==> src/rtl/uart_pkg.sv <==
// Shared UART definitions: parity-mode codes, transmitter state encoding
// and the default baud divisor (50 MHz system clock, 115.2 kbaud).
package uart_pkg;

   localparam int unsigned PARITY_NONE = 0;
   localparam int unsigned PARITY_EVEN = 1;
   localparam int unsigned PARITY_ODD  = 2;

   localparam int unsigned UART_DIV_115200_50M = 434;

   typedef enum logic [2:0] {
      ST_IDLE,
      ST_START,
      ST_DATA,
      ST_PAR,
      ST_STOP
   } tx_state_e;

endpackage

==> src/rtl/uart_tx_stream_if.sv <==
// Valid/ready byte stream into the UART transmitter.
//   in_data  : word to queue
//   in_valid : in_data is valid this cycle
//   in_ready : transmitter FIFO can accept a word (not full)
interface uart_tx_stream_if #(
   parameter int unsigned DATA_BITS = 8
);
   logic [DATA_BITS-1:0] in_data;
   logic                 in_valid;
   logic                 in_ready;

   modport master (output in_data, output in_valid, input in_ready);
   modport slave  (input in_data, input in_valid, output in_ready);
endinterface

==> src/rtl/uart_tx_fifo.sv <==
// Single-clock transmit FIFO. Full/empty are decided by the word count;
// pointers wrap naturally because DEPTH is a power of two. Storage is not
// reset: clearing the count is enough to discard queued words.
//   clock_50M, rst : clock, async active-high reset
//   push, wr_data  : write request (ignored while full)
//   pop, rd_data_c : read request (ignored while empty), head word
//   full_c, empty_c, count : occupancy
module uart_tx_fifo #(
   parameter int unsigned WIDTH = 8,
   parameter int unsigned DEPTH = 16
) (
   input  logic                     clock_50M,
   input  logic                     rst,
   input  logic                     push,
   input  logic [WIDTH-1:0]         wr_data,
   input  logic                     pop,
   output logic [WIDTH-1:0]         rd_data_c,
   output logic                     full_c,
   output logic                     empty_c,
   output logic [$clog2(DEPTH):0]   count
);
   localparam int unsigned PTR_W = $clog2(DEPTH);
   localparam int unsigned CNT_W = PTR_W + 1;

   logic [WIDTH-1:0] mem [DEPTH];
   logic [PTR_W-1:0] wr_ptr;
   logic [PTR_W-1:0] rd_ptr;
   logic             push_ok;
   logic             pop_ok;

   assign full_c    = (count == CNT_W'(DEPTH));
   assign empty_c   = (count == '0);
   assign rd_data_c = mem[rd_ptr];
   assign push_ok   = push && !full_c;
   assign pop_ok    = pop && !empty_c;

   // Pointer and occupancy tracking
   always_ff @(posedge clock_50M or posedge rst) begin
      if (rst) begin
         wr_ptr <= '0;
         rd_ptr <= '0;
         count  <= '0;
      end else begin
         if (push_ok) wr_ptr <= wr_ptr + PTR_W'(1);
         if (pop_ok)  rd_ptr <= rd_ptr + PTR_W'(1);
         case ({push_ok, pop_ok})
            2'b10:   count <= count + CNT_W'(1);
            2'b01:   count <= count - CNT_W'(1);
            default: count <= count;
         endcase
      end
   end

   // Storage write
   always_ff @(posedge clock_50M) begin
      if (push_ok) mem[wr_ptr] <= wr_data;
   end

endmodule

==> src/rtl/uart_tx_stream.sv <==
// UART transmitter with built-in transmit FIFO and valid/ready input.
// Frame: start(0), DATA_BITS data LSB first, optional parity, STOP_BITS
// stop(1); every bit lasts CLK_DIV clocks. Back-to-back frames have no gap.
// Optional build macro UART_TX_CTS_EN adds an active-low clear-to-send input
// that gates the start of each frame (never truncates a running one).
//   clock_50M, rst : clock, async active-high reset
//   stream         : valid/ready input (in_data, in_valid, in_ready)
//   tx             : serial line, idles high
//   busy           : a frame is on the line
//   fifo_count     : words queued
//   cts_n          : clear-to-send, active-low (UART_TX_CTS_EN only)
module uart_tx_stream
   import uart_pkg::*;
#(
   parameter int unsigned CLK_DIV    = UART_DIV_115200_50M,
   parameter int unsigned DATA_BITS  = 8,
   parameter int unsigned PARITY     = PARITY_NONE,
   parameter int unsigned STOP_BITS  = 1,
   parameter int unsigned FIFO_DEPTH = 16
) (
   input  logic                        clock_50M,
   input  logic                        rst,
   uart_tx_stream_if.slave             stream,
   output logic                        tx,
   output logic                        busy,
   output logic [$clog2(FIFO_DEPTH):0] fifo_count
`ifdef UART_TX_CTS_EN
   ,
   input  logic                        cts_n
`endif
);
   // Elaboration-time parameter legality
   if (CLK_DIV < 2 || CLK_DIV > 65535) begin : g_bad_div
      $error("uart_tx_stream: CLK_DIV out of range 2..65535");
   end
   if (DATA_BITS < 5 || DATA_BITS > 8) begin : g_bad_bits
      $error("uart_tx_stream: DATA_BITS out of range 5..8");
   end
   if (PARITY > PARITY_ODD) begin : g_bad_par
      $error("uart_tx_stream: PARITY must be 0, 1 or 2");
   end
   if (STOP_BITS < 1 || STOP_BITS > 2) begin : g_bad_stop
      $error("uart_tx_stream: STOP_BITS must be 1 or 2");
   end
   if (FIFO_DEPTH < 2 || (FIFO_DEPTH & (FIFO_DEPTH - 1)) != 0) begin : g_bad_depth
      $error("uart_tx_stream: FIFO_DEPTH must be a power of two >= 2");
   end

   logic [DATA_BITS-1:0] head_c;
   logic                 full_c;
   logic                 empty_c;
   logic                 pop_c;
   logic                 clear_c;
   logic                 start_ok_c;
   logic                 last_c;

   tx_state_e            state_q, state_n;
   logic [15:0]          cnt_q, cnt_n;
   logic [2:0]           bit_q, bit_n;
   logic [DATA_BITS-1:0] sh_q, sh_n;
   logic                 par_q, par_n;
   logic                 tx_n;

   uart_tx_fifo #(
      .WIDTH (DATA_BITS),
      .DEPTH (FIFO_DEPTH)
   ) u_fifo (
      .clock_50M (clock_50M),
      .rst       (rst),
      .push      (stream.in_valid),
      .wr_data   (stream.in_data),
      .pop       (pop_c),
      .rd_data_c (head_c),
      .full_c    (full_c),
      .empty_c   (empty_c),
      .count     (fifo_count)
   );

   assign stream.in_ready = !full_c;
   assign busy            = (state_q != ST_IDLE);

`ifdef UART_TX_CTS_EN
   // Two-flop synchroniser; resets to "not clear"
   logic cts_meta_q;
   logic cts_sync_q;
   always_ff @(posedge clock_50M or posedge rst) begin
      if (rst) begin
         cts_meta_q <= 1'b1;
         cts_sync_q <= 1'b1;
      end else begin
         cts_meta_q <= cts_n;
         cts_sync_q <= cts_meta_q;
      end
   end
   assign clear_c = !cts_sync_q;
`else
   assign clear_c = 1'b1;
`endif

   assign start_ok_c = !empty_c && clear_c;
   assign last_c     = (cnt_q == 16'(CLK_DIV - 1));

   // Serialiser state register
   always_ff @(posedge clock_50M or posedge rst) begin
      if (rst) begin
         state_q <= ST_IDLE;
         cnt_q   <= '0;
         bit_q   <= '0;
         sh_q    <= '0;
         par_q   <= 1'b0;
         tx      <= 1'b1;
      end else begin
         state_q <= state_n;
         cnt_q   <= cnt_n;
         bit_q   <= bit_n;
         sh_q    <= sh_n;
         par_q   <= par_n;
         tx      <= tx_n;
      end
   end

   // Serialiser next-state and line value
   always_comb begin
      state_n = state_q;
      cnt_n   = cnt_q + 16'd1;
      bit_n   = bit_q;
      sh_n    = sh_q;
      par_n   = par_q;
      tx_n    = tx;
      pop_c   = 1'b0;
      case (state_q)
         ST_IDLE: begin
            cnt_n = '0;
            tx_n  = 1'b1;
            if (start_ok_c) pop_c = 1'b1;
         end
         ST_START: begin
            if (last_c) begin
               state_n = ST_DATA;
               cnt_n   = '0;
               bit_n   = '0;
               tx_n    = sh_q[0];
            end
         end
         ST_DATA: begin
            if (last_c) begin
               cnt_n = '0;
               if (bit_q == 3'(DATA_BITS - 1)) begin
                  bit_n = '0;
                  if (PARITY != PARITY_NONE) begin
                     state_n = ST_PAR;
                     tx_n    = par_q;
                  end else begin
                     state_n = ST_STOP;
                     tx_n    = 1'b1;
                  end
               end else begin
                  bit_n = bit_q + 3'd1;
                  sh_n  = sh_q >> 1;
                  tx_n  = sh_n[0];
               end
            end
         end
         ST_PAR: begin
            if (last_c) begin
               state_n = ST_STOP;
               cnt_n   = '0;
               bit_n   = '0;
               tx_n    = 1'b1;
            end
         end
         ST_STOP: begin
            if (last_c) begin
               cnt_n = '0;
               if (bit_q == 3'(STOP_BITS - 1)) begin
                  if (start_ok_c) begin
                     pop_c = 1'b1;
                  end else begin
                     state_n = ST_IDLE;
                     tx_n    = 1'b1;
                  end
               end else begin
                  bit_n = bit_q + 3'd1;
               end
            end
         end
         default: begin
            state_n = ST_IDLE;
            tx_n    = 1'b1;
         end
      endcase

      // Launch a frame from the FIFO head (from IDLE or straight out of STOP)
      if (pop_c) begin
         state_n = ST_START;
         cnt_n   = '0;
         bit_n   = '0;
         sh_n    = head_c;
         par_n   = (^head_c) ^ (PARITY == PARITY_ODD);
         tx_n    = 1'b0;
      end
   end

endmodule

==> src/flat_wrapper.sv <==
// flat-port wrapper written by rule: the top's interface ports become plain ports
module uart_tx_stream_flat import uart_pkg::*;
#(
   parameter int unsigned CLK_DIV    = UART_DIV_115200_50M,
   parameter int unsigned DATA_BITS  = 8,
   parameter int unsigned PARITY     = PARITY_NONE,
   parameter int unsigned STOP_BITS  = 1,
   parameter int unsigned FIFO_DEPTH = 16
)
  (clock_50M, rst, tx, busy, fifo_count, stream_in_data, stream_in_valid, stream_in_ready);
  uart_tx_stream_if #(.DATA_BITS(DATA_BITS)) stream_i ();
  input  logic clock_50M;
  input  logic rst;
  output logic tx;
  output logic busy;
  output logic [$clog2(FIFO_DEPTH):0] fifo_count;
  input wire logic [$bits(stream_i.in_data)-1:0] stream_in_data;
  input wire logic [$bits(stream_i.in_valid)-1:0] stream_in_valid;
  output wire logic [$bits(stream_i.in_ready)-1:0] stream_in_ready;
  assign stream_i.in_data = stream_in_data;
  assign stream_i.in_valid = stream_in_valid;
  assign stream_in_ready = stream_i.in_ready;
  uart_tx_stream #(.CLK_DIV(CLK_DIV), .DATA_BITS(DATA_BITS), .PARITY(PARITY), .STOP_BITS(STOP_BITS), .FIFO_DEPTH(FIFO_DEPTH)) u_core (.clock_50M(clock_50M), .rst(rst), .stream(stream_i), .tx(tx), .busy(busy), .fifo_count(fifo_count));
endmodule
==> config.mk <==
export PLATFORM = ihp-sg13g2
export DESIGN_NAME = uart_tx_stream_flat
export DESIGN_NICKNAME = d
export VERILOG_FILES = /design/src/rtl/uart_pkg.sv /design/src/rtl/uart_tx_stream_if.sv /design/src/rtl/uart_tx_fifo.sv /design/src/rtl/uart_tx_stream.sv /design/src/flat_wrapper.sv
export SDC_FILE = /design/constraint.sdc
export NUM_CORES = 1
export LEC_CHECK = 0
export ABC_AREA = 1
export BUFFER_PORTS_ARGS = -buffer_cell sg13g2_buf_4
export CORE_AREA = 20 20 237 197
export DETAILED_ROUTE_END_ITERATION = 8
export DIE_AREA = 0 0 257 217
export GPL_ROUTABILITY_DRIVEN = 0
export SLEW_MARGIN = 20
export SYNTH_ARGS = -nofsm -noshare
export SYNTH_HDL_FRONTEND = slang
export SYNTH_SLANG_ARGS = --single-unit
==> constraint.sdc <==
create_clock -name clock_50M -period 1.2 [get_ports clock_50M]
set_input_delay 0.12 -clock clock_50M [delete_from_list [all_inputs] [get_ports clock_50M]]
set_output_delay 0.12 -clock clock_50M [all_outputs]
set_load 0.03 [all_outputs]
==> metrics, run 1 <==
peak supply drop=between 0.02 and 0.03 V; Initial DRT Pass Iterations=4; r2r setup slk=-0.21 ns; diodes inserted=0; worst skew pair latency=0.38 ns; number of CTS-inserted buffers=49; clk buf depth=3; share of cells above drive strength 1=29.8%; setup_tns=-14.53 ns; CP Launch Type=flop; status=finished with violations; CTS root buf=buf_8; violated checks=fanout limit, setup timing; fillers=1972; data arrival time of the critical path=1.66 ns; # IOs=19; Metal4 wire length=791 µm; worst flop-to-flop path startpoint=u_core.cnt_q[3]$_DFF_PP0_; clk_skew=0.0224 ns; H-tree level count=5; Worst R2R End=u_core.u_fifo.count[4]$_DFFE_PP0P_; Total GRT Usage=7.36%; Hold Vio Cnt, Final=0; total gr overflow=0; vias in the first global route=7590; Avg Synthesized Cell Area=15.7 µm²; worst setup margin=-0.211 ns; FP Rows=between 40 and 50; final cell count without fillers=1352; Final Total Pwr=26.6 mW; Metal3 wire len=14400 µm; YS warnings=1; wire per inst=around 23 µm; CP Data Required Time=1.44 ns; Syn Inst Count=941; Die Wd=approximately 260 µm; CP Class=flop to flop; worst slew pin tran=0.253 ns; Detail Placement HPWL=21900 µm; most frequent cells in the layout=dfrbpq_1 (160), buf_1 (138), o21ai_1 (136); Fmax achieved=just over 700 MHz; Synth cell types=29; Final min period=~1.4 ns; Die ar.=approximately 56000 µm²; P per Cell Area=1250 nW/µm²; max-fanout violation count=1; Core Area=37600 µm²; Area Growth Syn to Fin=43.9%; clk sink count=around 170; Core Util, Final=56.5%; Tap Count=0; Metal2 Routed Length=between 15000 and 20000 µm; clk slew on worst S/H paths=0.03 ns; Pleak=1200 nW; min-delay src=stream_in_data[3]; # DRC=0; Critical Path End=u_core.u_fifo.count[4]$_DFFE_PP0P_; placed insts=1234; hold slack=about 0.019 ns; r2r worst-path depth=14; TritonCTS clock tree=done; vias per cell=about 5.5; Antenna Violating Nets Remaining=0; IO Port Bufs=18; Iteration-0 DRC Markers=between 300 and 400; Rel. slew slack=about nine tenths; Setup crit start=u_core.cnt_q[3]$_DFF_PP0_; Period Utilization, post-route=118%; vias after detailed routing=7408; Max FO, Critical Path=4; Yosys reg bits=172; net count reported at finish=approximately 1400; initial antenna violation count=0; largest net degree at the start of global routing=17; register area share after synthesis=a little under three fifths; total of max-cap violations=0; Cell Area, Synth=14800 µm²; first-pass GRT wire length=about 48000 µm; Max Slew Vio Count=0; Starting Density=39.3%; routed wire length=approximately 32000 µm; commonest non-fill, non-tap cell in the layout=dfrbpq_1; Finish-stage setup viols=158; Worst Hold Class=input port to flop; Die Span Y=~220 µm; CP Capture Type=flop; unrepaired setup endpoints after global routing=yes
[how the worst min path moves through the flow]
stage          depth (start not counted)  slack (ns)                                 end
2_1_floorplan                          1        0.26           u_core.cnt_q[0]$_DFF_PP0_
3_3_place_gp                           2        0.27   u_core.u_fifo.mem[0][5]$_DFFE_PP_
3_5_place_dp                           2        0.28   u_core.u_fifo.mem[5][3]$_DFFE_PP_
4_1_cts                                3       0.003  u_core.u_fifo.mem[14][3]$_DFFE_PP_
5_1_grt                                3        0.01  u_core.u_fifo.mem[14][3]$_DFFE_PP_
6_report                               3        0.02  u_core.u_fifo.mem[14][3]$_DFFE_PP_
[sequential cells by signal, indices dropped and copies added (netlist names)]
register,flops
u_core.u_fifo.rd_ptr,4
u_core.u_fifo.mem,128
u_core.u_fifo.count,5
u_core.u_fifo.wr_ptr,4
u_core.state_q,3
u_core.cnt_q,16
u_core.sh_q,8
u_core.bit_q,3
u_core.tx,1
[worst max-delay path: stages (launching register included)]
cell and delay (ns):
dfrbpq_1 0.19, nor2_1 0.10, nand2_2 0.08, nor2_2 0.08
nand3_1 0.11, nand2_2 0.05, buf_1 0.07, nand3_1 0.08
buf_4 0.10, xnor2_1 0.10, nor2b_1 0.12, nand2_1 0.07
nand2_1 0.04, nand2_1 0.05, nand2_1 0.03
[repair_timing]
item / 4_1_cts / 5_1_grt
hold endpoints to repair: 0 / 2
gates cloned: 0 / 0
pin swaps: 26 / 33
hold buffers: 0 / 1
gates resized for setup: 125 / 156
setup endpoints to repair: 111 / 170
setup buffers: 41 / 48
[metrics by stage]
stage | setup WS [ns] | instance area, µm²
after floorplan | -0.207 | 16000
after global placement | -0.137 | 17700
after detailed placement | -0.181 | 17700
after CTS | -0.138 | 20200
after global routing | -0.315 | 21300
final | -0.211 | 21300
[cell families (layout without fill, tap and decap cells)]
kind of cell | count (synthesis) | after routing | synth area share, %
other cells | 1 | 128 | 0.0491
simple gates | 446 | 446 | 24.6
flops | 172 | 172 | 57.0
xor+xnor | 11 | 11 | 1.08
buf+inv | 109 | 393 | 4.70
compound gates | 202 | 202 | 12.6
[cell usage after synthesis]
library cell,instances,area (µm²)
nand2_1,191,1390
nor4_1,2,21.8
or3_1,1,12.7
nand3_1,86,780
a21oi_1,50,454
a21o_1,1,12.7
o21ai_1,136,1230
or2_1,1,9.07
buf_1,49,356
a22oi_1,14,152
nor2b_2,1,12.7
nand4_1,3,32.7
buf_2,3,27.2
and2_1,2,18.1
dfrbpq_1,172,8430
xor2_1,1,14.5
nor3_2,2,32.7
xnor2_1,10,145
tiehi,1,7.26
nor4_2,1,21.8
nor2b_1,4,36.3
nand3b_1,1,12.7
nor3_1,21,191
a221oi_1,1,14.5
nand2b_1,67,608
nor2_2,2,21.8
inv_1,56,305
nor2_1,61,443
inv_2,1,7.26
[area by class of cell]
| cell class | instances | area [µm²] | area share (%) |
|---|---|---|---|
| Multi-Input combinational cell | 659 | 6420 | 30.2 |
| Tie cell | 128 | 929 | 4.36 |
| Clock inverter | 12 | 65.3 | 0.307 |
| Clock buffer | 50 | 1510 | 7.10 |
| Inverter | 57 | 345 | 1.62 |
| Sequential cell | 172 | 8450 | 39.7 |
| Timing Repair Buffer | 274 | 3560 | 16.7 |
[metal layers]
metal   up-vias  share of wire [%]  track usage [%]
Metal1     3950                  -                -
Metal2     3343                 52             17.1
Metal3      115                 45             12.7
Metal4        0                2.5            0.116
Metal5        -                  0                0
[where the power goes]
group	internal (mW)	switching [mW]
sequential	11.2	1.00
clock	3.99	1.94
combinational	4.11	4.44
total	19.3	7.38
Power figures use the tool's default switching activity.
==> run 2, diff against run 1 <==
clock period = 1.27 ns   (was 1.2 ns; I/O delays follow)
==> run 2 against run 1 <==
Against the previous run:
- highest routed layer unchanged
- largest power group unchanged
- combinational power fell by 11%
- die area did not move
- total power fell by 7.7%
- largest cell class unchanged
- critical path depth fell by 5
- design area fell by 3.6%
- sequential share of layout area rose by 1.4 points
- setup slack improved by 0.11 ns
- the run still ends with fanout limit, setup timing unresolved
==> metrics, run 2 (same netlist as run 1, synthesis figures left out) <==
status=finished with violations; violated checks=fanout limit, setup timing; Tap Count=0; Max Slew Vio Count=0; commonest non-fill, non-tap cell in the layout=dfrbpq_1; worst skew pair latency=0.38 ns; clk buf depth=3; most frequent cells in the layout=dfrbpq_1 (163), o21ai_1 (136), tiehi (128); total of max-cap violations=0; vias in the first global route=~7400; CP max stage cell=dfrbpq_2; TritonCTS clock tree=done; P per Cell Area=1200 nW/µm²; Die Wd=257 µm; Max FO, Critical Path=4; unrepaired setup endpoints after global routing=yes; CP Data Required Time=1.53 ns; peak supply drop=0.0234 V; Die Span Y=between 200 and 250 µm; clk sink count=172; Total GRT Usage=7.01%; Initial DRT Pass Iterations=4; Die ar.=55800 µm²; vias per cell=between 5 and 6; placed insts=~1200; wire per inst=22.9 µm; net count reported at finish=1310; initial antenna violation count=0; Reg with most FFs=u_core.u_fifo.mem; Finish-stage setup viols=14; Final min period=1.37 ns; H-tree level count=5; CP Capture Type=flop; largest registers=u_core.u_fifo.mem: 128 flops, u_core.cnt_q: 16 flops, u_core.sh_q: 8 flops; FP Rows=46; max-fanout violation count=1; diodes inserted=0; first-pass GRT wire length=46100 µm; DP Area=roughly 17000 µm²; Worst Hold Class=input port to flop; share of cells above drive strength 1=26.6%; Slowest Stage Delay on Critical Path=0.19 ns; IO Port Bufs=18; routed wire length=between 30000 and 40000 µm; final cell count without fillers=1310; pre-CTS setup slack=-0.121 ns; largest net degree at the start of global routing=17; max reg flops=~130; Period Utilization, post-route=108%; clk slew on worst S/H paths=about 0.030 ns; Fmax achieved=between 700 and 800 MHz; Hold Vio Cnt, Final=0; total gr overflow=0; fillers=between 2000 and 2500; CP Launch Type=flop; Iteration-0 DRC Markers=270; Starting Density=39.3%; data arrival time of the critical path=1.63 ns; Area Growth Syn to Fin=38.8%; # IOs=19; hold slack=roughly 0.066 ns; # DRC=0; Rel. slew slack=88.3%; Antenna Violating Nets Remaining=0; number of CTS-inserted buffers=around 50; Core Area=37600 µm²; Buf/Inv on CP=0; worst slew pin tran=0.292 ns; crit-path cells=nand3_1 -> nor2b_2 -> nand4_1 -> nor3_2 -> nand4_1 -> nor3_2 -> and2_1 -> nor2_2 -> nor2_2; Detail Placement HPWL=approximately 22000 µm; CP Class=flop to flop; worst setup margin=-0.0991 ns; clk_skew=0.0122 ns; family with the most delay on the worst path=simple AND/OR/NAND/NOR gates; vias after detailed routing=7100; Pleak=around 1200 nW; post-route cell area=20500 µm²; CTS root buf=buf_8
==> run 2: per-stage QoR <==
stage	power [mW]	TNS, ns	util (%)
2_1_floorplan	15.1	-4.28	-
3_3_place_gp	17.6	-0.287	46.1
3_5_place_dp	17.7	-2.17	46.1
4_1_cts	23.5	-0.479	50.9
5_1_grt	25.9	-12.22	54.5
6_report	24.6	-0.475	54.5
==> run 2: where the power goes <==
group | switching, mW | total (mW) | internal [mW]
clock | 1.81 | 5.58 | 3.77
sequential | 0.884 | 11.4 | 10.5
combinational | 4.04 | 7.58 | 3.54
==> run 2: per-layer routing <==
metal   vias up  wire (µm)  track usage (%)  share of wire, %
Metal1     3861          -                -                 -
Metal2     3150      14900             15.2                49
Metal3       89      14500             13.0                48
Metal4        0        727                0               2.4
Metal5        -          0                0                 0
==> run 2: cell type report <==
cell class	instances	area (µm²)	area share, %
sequential	172	8440	41.1
multi-input combinational	659	6310	30.7
timing repair buffer	232	2940	14.3
clock buffer	50	1510	7.36
tie	128	929	4.53
inverter	57	332	1.62
clock inverter	12	65.3	0.318
==> run 2: path summary, 6_finish.rpt <==
kind | start | to | slack (ns) | cells past startpoint
hold / removal | stream_in_data[2] | u_core.u_fifo.mem[8][2]$_DFFE_PP_ | 0.07 | 3
min in group asynchronous | rst | u_core.cnt_q[13]$_DFF_PP0_ | 0.08 | 2
setup / recovery | u_core.cnt_q[0]$_DFF_PP0_ | u_core.cnt_q[15]$_DFF_PP0_ | -0.1 | 9
setup reg to reg | u_core.cnt_q[0]$_DFF_PP0_ | u_core.cnt_q[15]$_DFF_PP0_ | -0.1 | 9
hold reg to reg | u_core.u_fifo.mem[8][5]$_DFFE_PP_ | u_core.u_fifo.mem[8][5]$_DFFE_PP_ | 0.28 | 2
max in group asynchronous | rst | u_core.sh_q[1]$_DFFE_PP0P_ | 0.83 | 4
==> run 2: timing repair <==
action	CTS	global route
hold buffers	0	0
setup buffers	12	31
endpoints found under the setup margin	81	152
gates resized for setup	32	213
pin swaps	3	38
==> run 2: worst min-delay path, cell delays in order <==
cell and delay [ns]:
buf_4 0.06, inv_1 0.13, o21ai_1 0.09
